--- src/rtl/io_mux_pkg.sv ---
// Shared types and constants for the IO mux break-before-make sequencer.
package io_mux_pkg;

    typedef enum logic [1:0] {
        IDLE   = 2'd0,
        GATE   = 2'd1,
        SETTLE = 2'd2
    } state_e;

    localparam int SEL_W = 2;

    localparam logic [SEL_W-1:0] FUN_A = 2'b00;
    localparam logic [SEL_W-1:0] FUN_B = 2'b01;
    localparam logic [SEL_W-1:0] FUN_C = 2'b10;
    localparam logic [SEL_W-1:0] FUN_D = 2'b11;

    localparam int GUARD_W = 8;

endpackage

--- src/rtl/io_mux_guard_cnt.sv ---
// Loadable down counter timing the gate and settle guard intervals.
module io_mux_guard_cnt
    import io_mux_pkg::*;
(
    input  logic               clk,
    input  logic               rst_n,
    input  logic               load,
    input  logic [GUARD_W-1:0] load_val,
    input  logic               dec,
    output logic               zero
);

    logic [GUARD_W-1:0] cnt_q;
    logic [GUARD_W-1:0] cnt_d;

    always_comb begin
        cnt_d = cnt_q;
        if (load) begin
            cnt_d = load_val;
        end else if (dec && (cnt_q != '0)) begin
            cnt_d = cnt_q - GUARD_W'(1);
        end
    end

    always_ff @(posedge clk or negedge rst_n) begin
        if (!rst_n) begin
            cnt_q <= '0;
        end else begin
            cnt_q <= cnt_d;
        end
    end

    assign zero = (cnt_q == '0);

endmodule

--- src/rtl/io_mux_sel_ctrl.sv ---
// Break-before-make select sequencer for a bank of IO mux cells.
// Optional per-pin lock enabled by defining IO_MUX_CTRL_LOCK_EN.
module io_mux_sel_ctrl
    import io_mux_pkg::*;
#(
    parameter int NUM_PIN   = 8,
    parameter int PIN_W     = $clog2(NUM_PIN),
    parameter int GUARD_CYC = 4
) (
    input  logic                   clk,
    input  logic                   rst_n,
    input  logic [1:0]             testmode,
    input  logic                   cfg_vld,
    output logic                   cfg_rdy,
    input  logic [PIN_W-1:0]       cfg_pin,
    input  logic [SEL_W-1:0]       cfg_sel,
    input  logic                   cfg_dbg,
    input  logic                   cfg_lock,
    output logic [2*NUM_PIN-1:0]   fun_sel_o,
    output logic [NUM_PIN-1:0]     dbg_en_o,
    output logic [NUM_PIN-1:0]     oe_gate_n,
    output logic                   busy,
    output logic                   done,
    output logic                   err
);

    if (GUARD_CYC < 1 || GUARD_CYC > 255) begin : g_bad_guard
        $error("GUARD_CYC out of range 1..255");
    end

    localparam logic [GUARD_W-1:0] RELOAD = GUARD_W'(GUARD_CYC - 1);

    state_e state_q, state_d;

    logic [PIN_W-1:0]     pin_q, pin_d;
    logic [SEL_W-1:0]     sel_q, sel_d;
    logic                 dbg_q, dbg_d;
    logic [2*NUM_PIN-1:0] fun_sel_q, fun_sel_d;
    logic [NUM_PIN-1:0]   dbg_en_q, dbg_en_d;
    logic [NUM_PIN-1:0]   gate_n_q, gate_n_d;
    logic                 busy_q, busy_d;
    logic                 done_q, done_d;
    logic                 err_q, err_d;

    logic                 cnt_load;
    logic                 cnt_dec;
    logic                 cnt_zero;

    logic [31:0]          pin_ext;
    logic [31:0]          pin_q_ext;
    logic                 accept;
    logic                 out_of_range;
    logic                 pin_locked;
    logic [SEL_W-1:0]     cur_sel;
    logic                 cur_dbg;

`ifdef IO_MUX_CTRL_LOCK_EN
    logic [NUM_PIN-1:0]   lock_q, lock_d;
    logic                 lock_req_q, lock_req_d;
`else
    logic                 unused_lock;
    assign unused_lock = cfg_lock;
`endif

    assign pin_ext      = 32'(cfg_pin);
    assign pin_q_ext    = 32'(pin_q);
    assign cfg_rdy      = (state_q == IDLE) && (testmode == 2'b00);
    assign accept       = cfg_vld && cfg_rdy;
    assign out_of_range = (pin_ext >= 32'(NUM_PIN));

    // Current settings of the requested pin, for the no-change shortcut.
    always_comb begin
        cur_sel    = '0;
        cur_dbg    = 1'b0;
        pin_locked = 1'b0;
        for (int k = 0; k < NUM_PIN; k++) begin
            if (pin_ext == 32'(k)) begin
                cur_sel = fun_sel_q[2*k +: 2];
                cur_dbg = dbg_en_q[k];
`ifdef IO_MUX_CTRL_LOCK_EN
                pin_locked = lock_q[k];
`endif
            end
        end
    end

    always_comb begin
        state_d   = state_q;
        pin_d     = pin_q;
        sel_d     = sel_q;
        dbg_d     = dbg_q;
        fun_sel_d = fun_sel_q;
        dbg_en_d  = dbg_en_q;
        gate_n_d  = gate_n_q;
        busy_d    = busy_q;
        done_d    = 1'b0;
        err_d     = 1'b0;
        cnt_load  = 1'b0;
        cnt_dec   = 1'b0;
`ifdef IO_MUX_CTRL_LOCK_EN
        lock_d     = lock_q;
        lock_req_d = lock_req_q;
`endif
        unique case (state_q)
            IDLE: begin
                if (accept) begin
                    if (out_of_range || pin_locked) begin
                        err_d = 1'b1;
                    end else if (cfg_sel == cur_sel && cfg_dbg == cur_dbg) begin
                        done_d = 1'b1;
`ifdef IO_MUX_CTRL_LOCK_EN
                        for (int k = 0; k < NUM_PIN; k++) begin
                            if (pin_ext == 32'(k) && cfg_lock) lock_d[k] = 1'b1;
                        end
`endif
                    end else begin
                        state_d  = GATE;
                        pin_d    = cfg_pin;
                        sel_d    = cfg_sel;
                        dbg_d    = cfg_dbg;
                        busy_d   = 1'b1;
                        cnt_load = 1'b1;
`ifdef IO_MUX_CTRL_LOCK_EN
                        lock_req_d = cfg_lock;
`endif
                        for (int k = 0; k < NUM_PIN; k++) begin
                            if (pin_ext == 32'(k)) gate_n_d[k] = 1'b0;
                        end
                    end
                end
            end
            GATE: begin
                if (cnt_zero) begin
                    state_d  = SETTLE;
                    cnt_load = 1'b1;
                    for (int k = 0; k < NUM_PIN; k++) begin
                        if (pin_q_ext == 32'(k)) begin
                            fun_sel_d[2*k +: 2] = sel_q;
                            dbg_en_d[k]         = dbg_q;
`ifdef IO_MUX_CTRL_LOCK_EN
                            if (lock_req_q) lock_d[k] = 1'b1;
`endif
                        end
                    end
                end else begin
                    cnt_dec = 1'b1;
                end
            end
            SETTLE: begin
                if (cnt_zero) begin
                    state_d = IDLE;
                    busy_d  = 1'b0;
                    done_d  = 1'b1;
                    for (int k = 0; k < NUM_PIN; k++) begin
                        if (pin_q_ext == 32'(k)) gate_n_d[k] = 1'b1;
                    end
                end else begin
                    cnt_dec = 1'b1;
                end
            end
            default: begin
                state_d = IDLE;
            end
        endcase
    end

    always_ff @(posedge clk or negedge rst_n) begin
        if (!rst_n) begin
            state_q   <= IDLE;
            pin_q     <= '0;
            sel_q     <= '0;
            dbg_q     <= 1'b0;
            fun_sel_q <= '0;
            dbg_en_q  <= '0;
            gate_n_q  <= '1;
            busy_q    <= 1'b0;
            done_q    <= 1'b0;
            err_q     <= 1'b0;
`ifdef IO_MUX_CTRL_LOCK_EN
            lock_q     <= '0;
            lock_req_q <= 1'b0;
`endif
        end else begin
            state_q   <= state_d;
            pin_q     <= pin_d;
            sel_q     <= sel_d;
            dbg_q     <= dbg_d;
            fun_sel_q <= fun_sel_d;
            dbg_en_q  <= dbg_en_d;
            gate_n_q  <= gate_n_d;
            busy_q    <= busy_d;
            done_q    <= done_d;
            err_q     <= err_d;
`ifdef IO_MUX_CTRL_LOCK_EN
            lock_q     <= lock_d;
            lock_req_q <= lock_req_d;
`endif
        end
    end

    io_mux_guard_cnt u_guard_cnt (
        .clk      (clk),
        .rst_n    (rst_n),
        .load     (cnt_load),
        .load_val (RELOAD),
        .dec      (cnt_dec),
        .zero     (cnt_zero)
    );

    assign fun_sel_o = fun_sel_q;
    assign dbg_en_o  = dbg_en_q;
    assign oe_gate_n = gate_n_q;
    assign busy      = busy_q;
    assign done      = done_q;
    assign err       = err_q;

endmodule
--- config.mk ---
export PLATFORM = ihp-sg13g2
export DESIGN_NAME = io_mux_sel_ctrl
export DESIGN_NICKNAME = d
export VERILOG_FILES = /design/src/rtl/io_mux_pkg.sv /design/src/rtl/io_mux_guard_cnt.sv /design/src/rtl/io_mux_sel_ctrl.sv
export SDC_FILE = /design/constraint.sdc
export NUM_CORES = 1
export LEC_CHECK = 0
export CORE_MARGIN = 25
export CORE_UTILIZATION = 30
export CTS_CLUSTER_SIZE = 7
export DETAILED_ROUTE_END_ITERATION = 6
export DONT_BUFFER_PORTS = 1
export GPL_ROUTABILITY_DRIVEN = 0
export PLACE_DENSITY = 0.42
export SYNTH_ARGS = -nofsm -noshare
export SYNTH_HDL_FRONTEND = slang
export SYNTH_SLANG_ARGS = --single-unit
--- constraint.sdc ---
create_clock -name clk -period 1.6 [get_ports clk]
set_input_delay 0 -clock clk [delete_from_list [all_inputs] [get_ports clk]]
set_output_delay 0 -clock clk [all_outputs]
set_load 0.05 [all_outputs]
### Yosys cells after proc, flatten, opt, wreduce, memory -nomap -nowiden

Cells that the tools add are included.

* flip-flop bits (word level): 51
* input bits: 12
* output and inout bits: 36
* word-level logic and storage cells: 171

* add/sub/neg operators: 1
* magnitude comparators: 1
* eq/ne operators: 39
* mux-type cells: 64
* bitwise operators: 2
* reduce and logical (&&, ||, !) cells: 32

Operators by type and width (number)
* 32-bit zero test: 2
* 7-bit AND reduction: 8
* 8-bit two-way mux: 6
* 1-bit two-way mux: 40
* 2-bit two-way mux: 13
* 2-bit != test, second input constant: 13
* 3-bit equality test, second input constant: 8
* 3-bit AND reduction: 8
* 2-bit by 1-bit != test with 1-bit output, second input constant: 8
* 8-bit case mux with 2 select lines: 1
* 3-bit by 2-bit equality test with 1-bit output, second input constant: 4
* 5-bit AND reduction: 2
* 8-bit zero test: 1
* 8-bit nonzero test: 1
* 8-bit by 1-bit subtractor with 8-bit output, second input constant: 1
* 3-bit by 1-bit equality test with 1-bit output, second input constant: 2
* 1-bit case mux with 2 select lines: 3
* 2-bit case mux with 3 select lines: 1
* 3-bit by 4-bit greater-or-equal comparator with 1-bit output, second input constant: 1
* 1-bit logical AND: 4
* 2-bit zero test: 2
* 4-bit AND reduction: 1
* 2-bit nonzero test: 2
* 2-bit by 1-bit equality test with 1-bit output, second input constant: 1
* other kinds (5): 6

### Longest topological paths before layout

Gate-level depths: netlist (run 1).

* depth in word-level cells: 16
* gate-level depth with buffers: 9
* gate-level depth less buffers: 6

### Modules after synthesis

A second synthesis (run 1) with hierarchy kept.

* cells, all modules: 240
* area, all modules: 4622.8 um^2

By module, submodules not included
* io_mux_sel_ctrl: instances 1, cells an instance 188, area each 3777.4 um^2, sequential area each 2057.5 um^2
* io_mux_guard_cnt: instances 1, cells an instance 52, area each 845.4 um^2, sequential area each 391.9 um^2

### Worst setup path before layout (run 1)

OpenSTA, ideal clock, no wires.

* path type: register -> register
* start point: reg state_q[1]
* end point: reg dbg_q
* setup time: 119 ps
* data arrival time: 1619 ps
* required time: 1481 ps
* path slack: -138 ps
* stages on the path, launching flop included: 8
* buffers on the path: 3
* period minus slack after synthesis: 1738 ps
* path through: dfrbpq_1 buf_1 nor4_1 and2_1 o21ai_1 buf_4 buf_16 mux2_1

* longest elaborated chain between the ends: 4

Ends and longest elaborated chain
* start, declared: RTL line io_mux_sel_ctrl.sv:33 `state_e state_q, state_d;`
* start signal, assigned: RTL line io_mux_sel_ctrl.sv:184 `state_q <= state_d;`
* 2-bit zero test: RTL line io_mux_sel_ctrl.sv:67 `assign cfg_rdy = (state_q == IDLE) && (testmode == 2'b00);`
* 1-bit logical AND: RTL line io_mux_sel_ctrl.sv:67
* via cfg_rdy: RTL line io_mux_sel_ctrl.sv:14 `output logic cfg_rdy,`
* 1-bit logical AND: RTL line io_mux_sel_ctrl.sv:68 `assign accept = cfg_vld && cfg_rdy;`
* 4-bit AND reduction (no source line)
* end signal, assigned: RTL line io_mux_sel_ctrl.sv:187 `dbg_q <= dbg_d;`
* end, declared: RTL line io_mux_sel_ctrl.sv:37 `logic dbg_q, dbg_d;`

The timed path passes the listed nets, and every way through them passes these cells.
A chain may end at the register's enable or synchronous reset.

### Final worst setup path (run 1)

* start point: reg dbg_en_q[3] (netlist: dbg_en_o[3])
* end point: reg state_q[0]

* longest elaborated chain between the ends: 9

Ends and longest elaborated chain
* start, declared: RTL line io_mux_sel_ctrl.sv:39 `logic [NUM_PIN-1:0] dbg_en_q, dbg_en_d;`
* start signal, assigned: RTL line io_mux_sel_ctrl.sv:189 `dbg_en_q <= dbg_en_d;`
* 1-bit two-way mux (5 in series): RTL line io_mux_sel_ctrl.sv:77 `if (pin_ext == 32'(k)) begin`
* 1-bit equality test: RTL line io_mux_sel_ctrl.sv:109 `end else if (cfg_sel == cur_sel && cfg_dbg == cur_dbg) begin`
* 1-bit logical AND: RTL line io_mux_sel_ctrl.sv:109
* 2-bit != test (no source line)
* 5-bit AND reduction (no source line)

Every way passes these cells.

==> results of run 1 <==
-- what timing repair did --
item / in CTS / in global routing
endpoints found under the hold margin: 56 / 0
setup endpoints to repair: 0 / 8
hold buffers: 7 / 0
resized for setup: 0 / 1
-- flip-flops by register name (all words and copies together) (netlist names) --
name,flops
busy,1
dbg_en_o,8
dbg_q,1
done,1
fun_sel_o,16
oe_gate_n,8
pin_q,3
sel_q,2
state_q,2
u_guard_cnt.cnt_q,8
-- layout make-up --
type | instances | area (µm²) | area share [%]
timing repair buffer | 56 | 488 | 9.07
multi-input combinational | 177 | 2190 | 40.6
tie | 1 | 7.26 | 0.135
inverter | 16 | 87.1 | 1.62
sequential | 50 | 2450 | 45.5
clock inverter | 6 | 32.7 | 0.607
clock buffer | 9 | 131 | 2.43
-- stage by stage --
stage	power, mW	cells	hold slack (ps)	setup WS, ps
3_5_place_dp	3.92	285	128	104
4_1_cts	4.47	307	8.60	3.35
6_report	4.41	315	19.7	121
2_1_floorplan	3.61	259	71.1	160
5_1_grt	4.68	315	0.592	12.1
3_3_place_gp	3.91	285	129	137
-- cells in the mapped netlist (all sizes together) (2+ instances only) --
library cell  instances  area [µm²]
nand2                12        87.1
mux4                  4         152
inv                  16        87.1
nand3                 7        63.5
xnor2                 2        29.0
and3                  4        50.8
a21o                  6        76.2
buf                  15         243
nand4                 3        32.7
nor3                  6        61.7
dfrbpq               50        2450
o21ai                17         154
nand2b                7        63.5
xor2                  2        29.0
a22oi                 3        32.5
nor2                 15         109
nor2b                 8        72.6
mux2                 44         809
and2                 14         127
a21oi                19         178
-- power by group --
group          switching, mW  internal (mW)
Combinational          0.913          0.560
Sequential             0.186           2.24
Clock                  0.291          0.219
-- logic make-up (layout without fill, tap and decap cells) --
| logic type | after synthesis | count (layout) | synth area share, % |
|---|---|---|---|
| simple gates | 80 | 80 | 14.4 |
| flops | 50 | 50 | 49.4 |
| mux | 48 | 48 | 19.4 |
| compound gates | 45 | 45 | 8.88 |
| buf+inv | 31 | 87 | 6.65 |
| xor+xnor | 4 | 4 | 1.17 |
| other cells | 1 | 1 | 0.146 |
-- worst max-delay path, cell delays in order, from the launching register on --
cell and delay [ps]:
dfrbpq_1 190, nor2b_1 70, mux4_1 220, o21ai_1 110
nand4_1 180, o21ai_1 210, buf_1 220, buf_1 120
o21ai_1 50
-- metal layers --
| metal | vias to the layer above | global-route usage, % |
|---|---|---|
| Metal2 | 902 | 11.5 |
| Metal3 | 8 | 7.51 |
| Metal4 | 0 | 0 |
| Metal1 | 1048 | - |
| Metal5 | - | 0 |
-- cell usage in the layout, fill, tap and decap left out, types with 2 or more instances in the layout --
cell type,count
inv_1,22
and3_1,4
nand2b_1,7
nor3_1,5
dlygate4sd3_1,7
nor2_1,15
a22oi_1,3
buf_1,47
o21ai_1,17
mux2_1,38
and2_1,14
nand3_1,7
mux2_2,6
a21oi_1,18
dfrbpq_1,50
nand4_1,3
a21o_1,6
xor2_1,2
mux4_1,4
buf_4,9
xnor2_1,2
nor2b_1,8
nand2_1,12
-- how the worst min path moves through the flow --
stage	startpoint	endpoint	slack, ps
floorplan	testmode[1]	cfg_rdy	70
global placement	rst_n	busy$_DFFE_PN0P_	130
detailed placement	rst_n	oe_gate_n[5]$_DFFE_PN1P_	130
CTS	cfg_vld	done$_DFF_PN0_	9
global route	cfg_vld	done$_DFF_PN0_	0.6
finish	cfg_vld	done$_DFF_PN0_	20
==> reports/results.ini, run 1 <==
[die]
core.rowCount = 33
io_pins = 48
dieArea_mm2 = 0.0319
core_area_mm2 = 0.0160
initial_core_util_pct = 31.0
nWellTaps = 0
die_w_um = 179
die_h_um = 179

[sta]
fin_worst_skew_ps = 5.64
finalHoldViolCount = 0
maxSlewViolCount = 0
drv_fanout = 0
rsz0062_at_grt = no
period_minus_slack_ps = 1480
fin_crit_sh_pct = 92.4
fin_tns_setup_ps = 0
final-setup-viol-count = 0
tightest_slew_ps = 267
max_freq_ghz = 0.676
slew_headroom_pct = 89.3

[routing]
vias = 1958
vias_per_cell = 6.22
ant_nets = 0
first_iter_violations = 64
dr_wl_metal4_um = 105
drt-wirelength-per-cell_um = 33.8
metal2Wirelength_um = 5500
dr.pass1.iters = 4
metal3RoutedLength_um = 5050
drt-total-wl_um = 10700
top_layer = Metal4
drc_errors = 0

[synth]
ys_types = 32
syn-cell-area_mm2 = 0.00496
yosys_warnings = 1
syn_area_per_cell_um2 = 19.2
netlist_instances = 259
ys_seq_elements = 50
ys.flop_type = dfrbpq_1
ys_seq_area_share_pct = 49.4
syn_nets = 271

[cts]
cts.sinks = 50
cts_tree = done
clk_latency_ps = 240
root_buffer = buf_4
cts_made_buffers = 9
postCtsSetupRepairBufs = 0
htree_num_levels = 3
clk_pin_slew_ps = 50
clk_path_buf_depth = 2

[pwr]
peakVddDrop_v = 0.00555
p_leak_nw = 682
p_per_area_mw_per_mm2 = 819

[min_path]
hold_path.class = primary input to flip-flop
hold_path_depth = 2

[final_layout]
fin_area_mm2 = 0.00538
postLayoutCoreUtil_pct = 33.7
drive_above_1_share_pct = 6.67
areaGrowthSynthToFinish_pct = 8.45
diodes = 0
fillers = 1051
nNetsFinal = 323

[run_status]
status = finished, final reports clean

[setup_path]
startpoint_type = flip-flop
worst-endpoint-required_ps = 1720
reg2regPathDepth = 8
startpoint = dbg_en_o[3]$_DFFE_PN0P_
crit-reg2reg-launch = dbg_en_o[3]$_DFFE_PN0P_
timing.rr.end = state_q[0]$_DFFE_PN0P_
worst-path-max-fanout = 8
worstPathArrival_ps = 1600
critPathCapture = state_q[0]$_DFFE_PN0P_
crit_path_end_kind = flip-flop
path_class = flip-flop to flip-flop
ff2ff_setup_slack_ps = 120

[global_routing]
grt_max_degree = 51
grt.overflow.total = 0
grt_pass1_wl_um = 15800
grt_antenna_before_repair = 0
grt_pass1_vias = 2100
grt_usage_pct = 4.65

[place]
placed_area_mm2 = 0.00504
dp_hpwl_um = 7550
io_buffers = 0

[job]
drv_cap = 0

Note: power is estimated with default switching activity, not from simulation.
==> inputs of run 2 (changes only) <==
--- a/config.mk
+++ b/config.mk
@@ -5,6 +5,7 @@
 export SDC_FILE = /design/constraint.sdc
 export NUM_CORES = 1
 export LEC_CHECK = 0
+export CORE_ASPECT_RATIO = 0.7
 export CORE_MARGIN = 25
 export CORE_UTILIZATION = 30
 export CTS_CLUSTER_SIZE = 7
==> run 2 against run 1 <==
  * Register-to-register slack barely moved
  * Die area up 0.65%
  * Largest cell class unchanged
  * Power is 5.9% higher
==> reports/results.ini, run 2 (synthesis gave the netlist of run 1 again) <==
[sta]
fin_worst_skew_ps = 5.02
tightest_slew_ps = 265
fin_tns_setup_ps = 0
period_minus_slack_ps = 1470
final-setup-viol-count = 0
finalHoldViolCount = 0
holdWs_ps = 84.2
max_freq_ghz = 0.682
fin_crit_sh_pct = 91.7
drv_fanout = 0
slew_headroom_pct = 89.4
maxSlewViolCount = 0

[cts]
cts_tree = done
clk_latency_ps = 180
cts.sinks = 50
clk_pin_slew_ps = 30
htree_num_levels = 3
clk_path_buf_depth = 2
root_buffer = buf_8
cts_made_buffers = 9

[min_path]
holdPathEnd = done$_DFF_PN0_
hold_path_depth = 2
hold_path.class = primary input to flip-flop
min-delay-start = cfg_vld

[place]
place_inst = 286
io_buffers = 0
dp_hpwl_um = 7690

[routing]
first_iter_violations = 104
ant_nets = 0
dr_wl_metal4_um = 50
top_layer = Metal4
drt-total-wl_um = 10800
drc_errors = 0
metal2Wirelength_um = 4930
metal3RoutedLength_um = 5780
dr.pass1.iters = 4
drt-wirelength-per-cell_um = 33.9
vias_per_cell = 6.10
vias = 1935

[setup_path]
worstPathCellList = nor2b_1 > mux4_1 > or3_2 > nand4_1 > buf_4 > o21ai_1 > buf_1 > mux2_2
worst-path-max-fanout = 5
crit-reg2reg-launch = dbg_en_o[0]$_DFFE_PN0P_
reg2regPathDepth = 8
startpoint_type = flip-flop
critPathSlowestCell = mux2_2
worst-endpoint-required_ps = 1660
timing.rr.end = pin_q[2]$_DFFE_PN0P_
worstPathArrival_ps = 1530
max_stage_delay_ps = 210
ff2ff_setup_slack_ps = 130
path_class = flip-flop to flip-flop
crit_path_end_kind = flip-flop

[global_routing]
grt_usage_pct = 4.56
grt_pass1_wl_um = 15700
grt_pass1_vias = 2103
grt_antenna_before_repair = 0
grt_max_degree = 34
grt.overflow.total = 0

[die]
initial_core_util_pct = 30.6
core.rowCount = 28
io_pins = 48
dieArea_mm2 = 0.0321
die_w_um = 204
core_area_mm2 = 0.0162
nWellTaps = 0
die_h_um = 158

[pwr]
p_leak_nw = 696
peakVddDrop_v = 0.00887
p_per_area_mw_per_mm2 = 852

[final_layout]
drive_above_1_share_pct = 6.62
diodes = 0
final_common_cell = dfrbpq_1
largest_reg_flops = 16
final_cells = 317
final_cell_mix = dfrbpq_1 (50), buf_1 (48), mux2_1 (38)
areaGrowthSynthToFinish_pct = 10.4
postLayoutCoreUtil_pct = 33.8
nNetsFinal = 325

[run_status]
status = finished, final reports clean

[job]
drv_cap = 0

==> run 2: final cells by class <==
cell class                 instances  area [µm²]
fill                            1055       10700
tie                                1        7.26
clock buffer                       9         212
timing repair buffer              58         503
inverter                          16        87.1
multi-input combinational        177        2190
sequential                        50        2450
clock inverter                     6        32.7
==> run 2: metal layers <==
metal   track usage (%)  up-vias
Metal1                -     1050
Metal2             9.50      873
Metal3             8.79       12
Metal4                0        0
Metal5                0        -
==> run 2: per-stage QoR <==
step	setup WS [ps]	power (mW)	instance area, µm²
floorplan	160	3.61	4970
detailed placement	69.9	3.92	5040
CTS	57.1	4.72	5410
global placement	95.1	3.92	5040
finish	133	4.67	5480
global route	-24.8	4.93	5480
==> run 2: worst max-delay path by stage <==
stage / start / to / slack, ps / cells after the start
2_1_floorplan: dbg_en_o[3]$_DFFE_PN0P_ / dbg_q$_DFFE_PN0P_ / 160 / 8
3_3_place_gp: dbg_en_o[6]$_DFFE_PN0P_ / pin_q[1]$_DFFE_PN0P_ / 100 / 7
3_5_place_dp: dbg_en_o[3]$_DFFE_PN0P_ / oe_gate_n[7]$_DFFE_PN1P_ / 70 / 8
4_1_cts: dbg_en_o[0]$_DFFE_PN0P_ / oe_gate_n[6]$_DFFE_PN1P_ / 60 / 8
5_1_grt: dbg_en_o[0]$_DFFE_PN0P_ / oe_gate_n[2]$_DFFE_PN1P_ / -20 / 9
6_report: dbg_en_o[0]$_DFFE_PN0P_ / pin_q[2]$_DFFE_PN0P_ / 130 / 8
==> run 2: critical path: cells and delay by family (launching register included) <==
family	cells	cell delay, ps
buffers and inverters	2	310
AOI/OAI and AO/OA	1	140
DFF	1	190
muxes	2	400
and+or+nand+nor	3	320
==> run 2: power by group <==
group          switching, mW  internal (mW)
Combinational          0.944          0.566
Sequential             0.158           2.24
Clock                  0.329          0.425
==> run 2: repair_timing <==
item	4_1_cts	5_1_grt
setup endpoints to repair	0	15
hold buffers	8	0
resized for setup	0	0
setup buffers	0	1
endpoints found under the hold margin	39	0
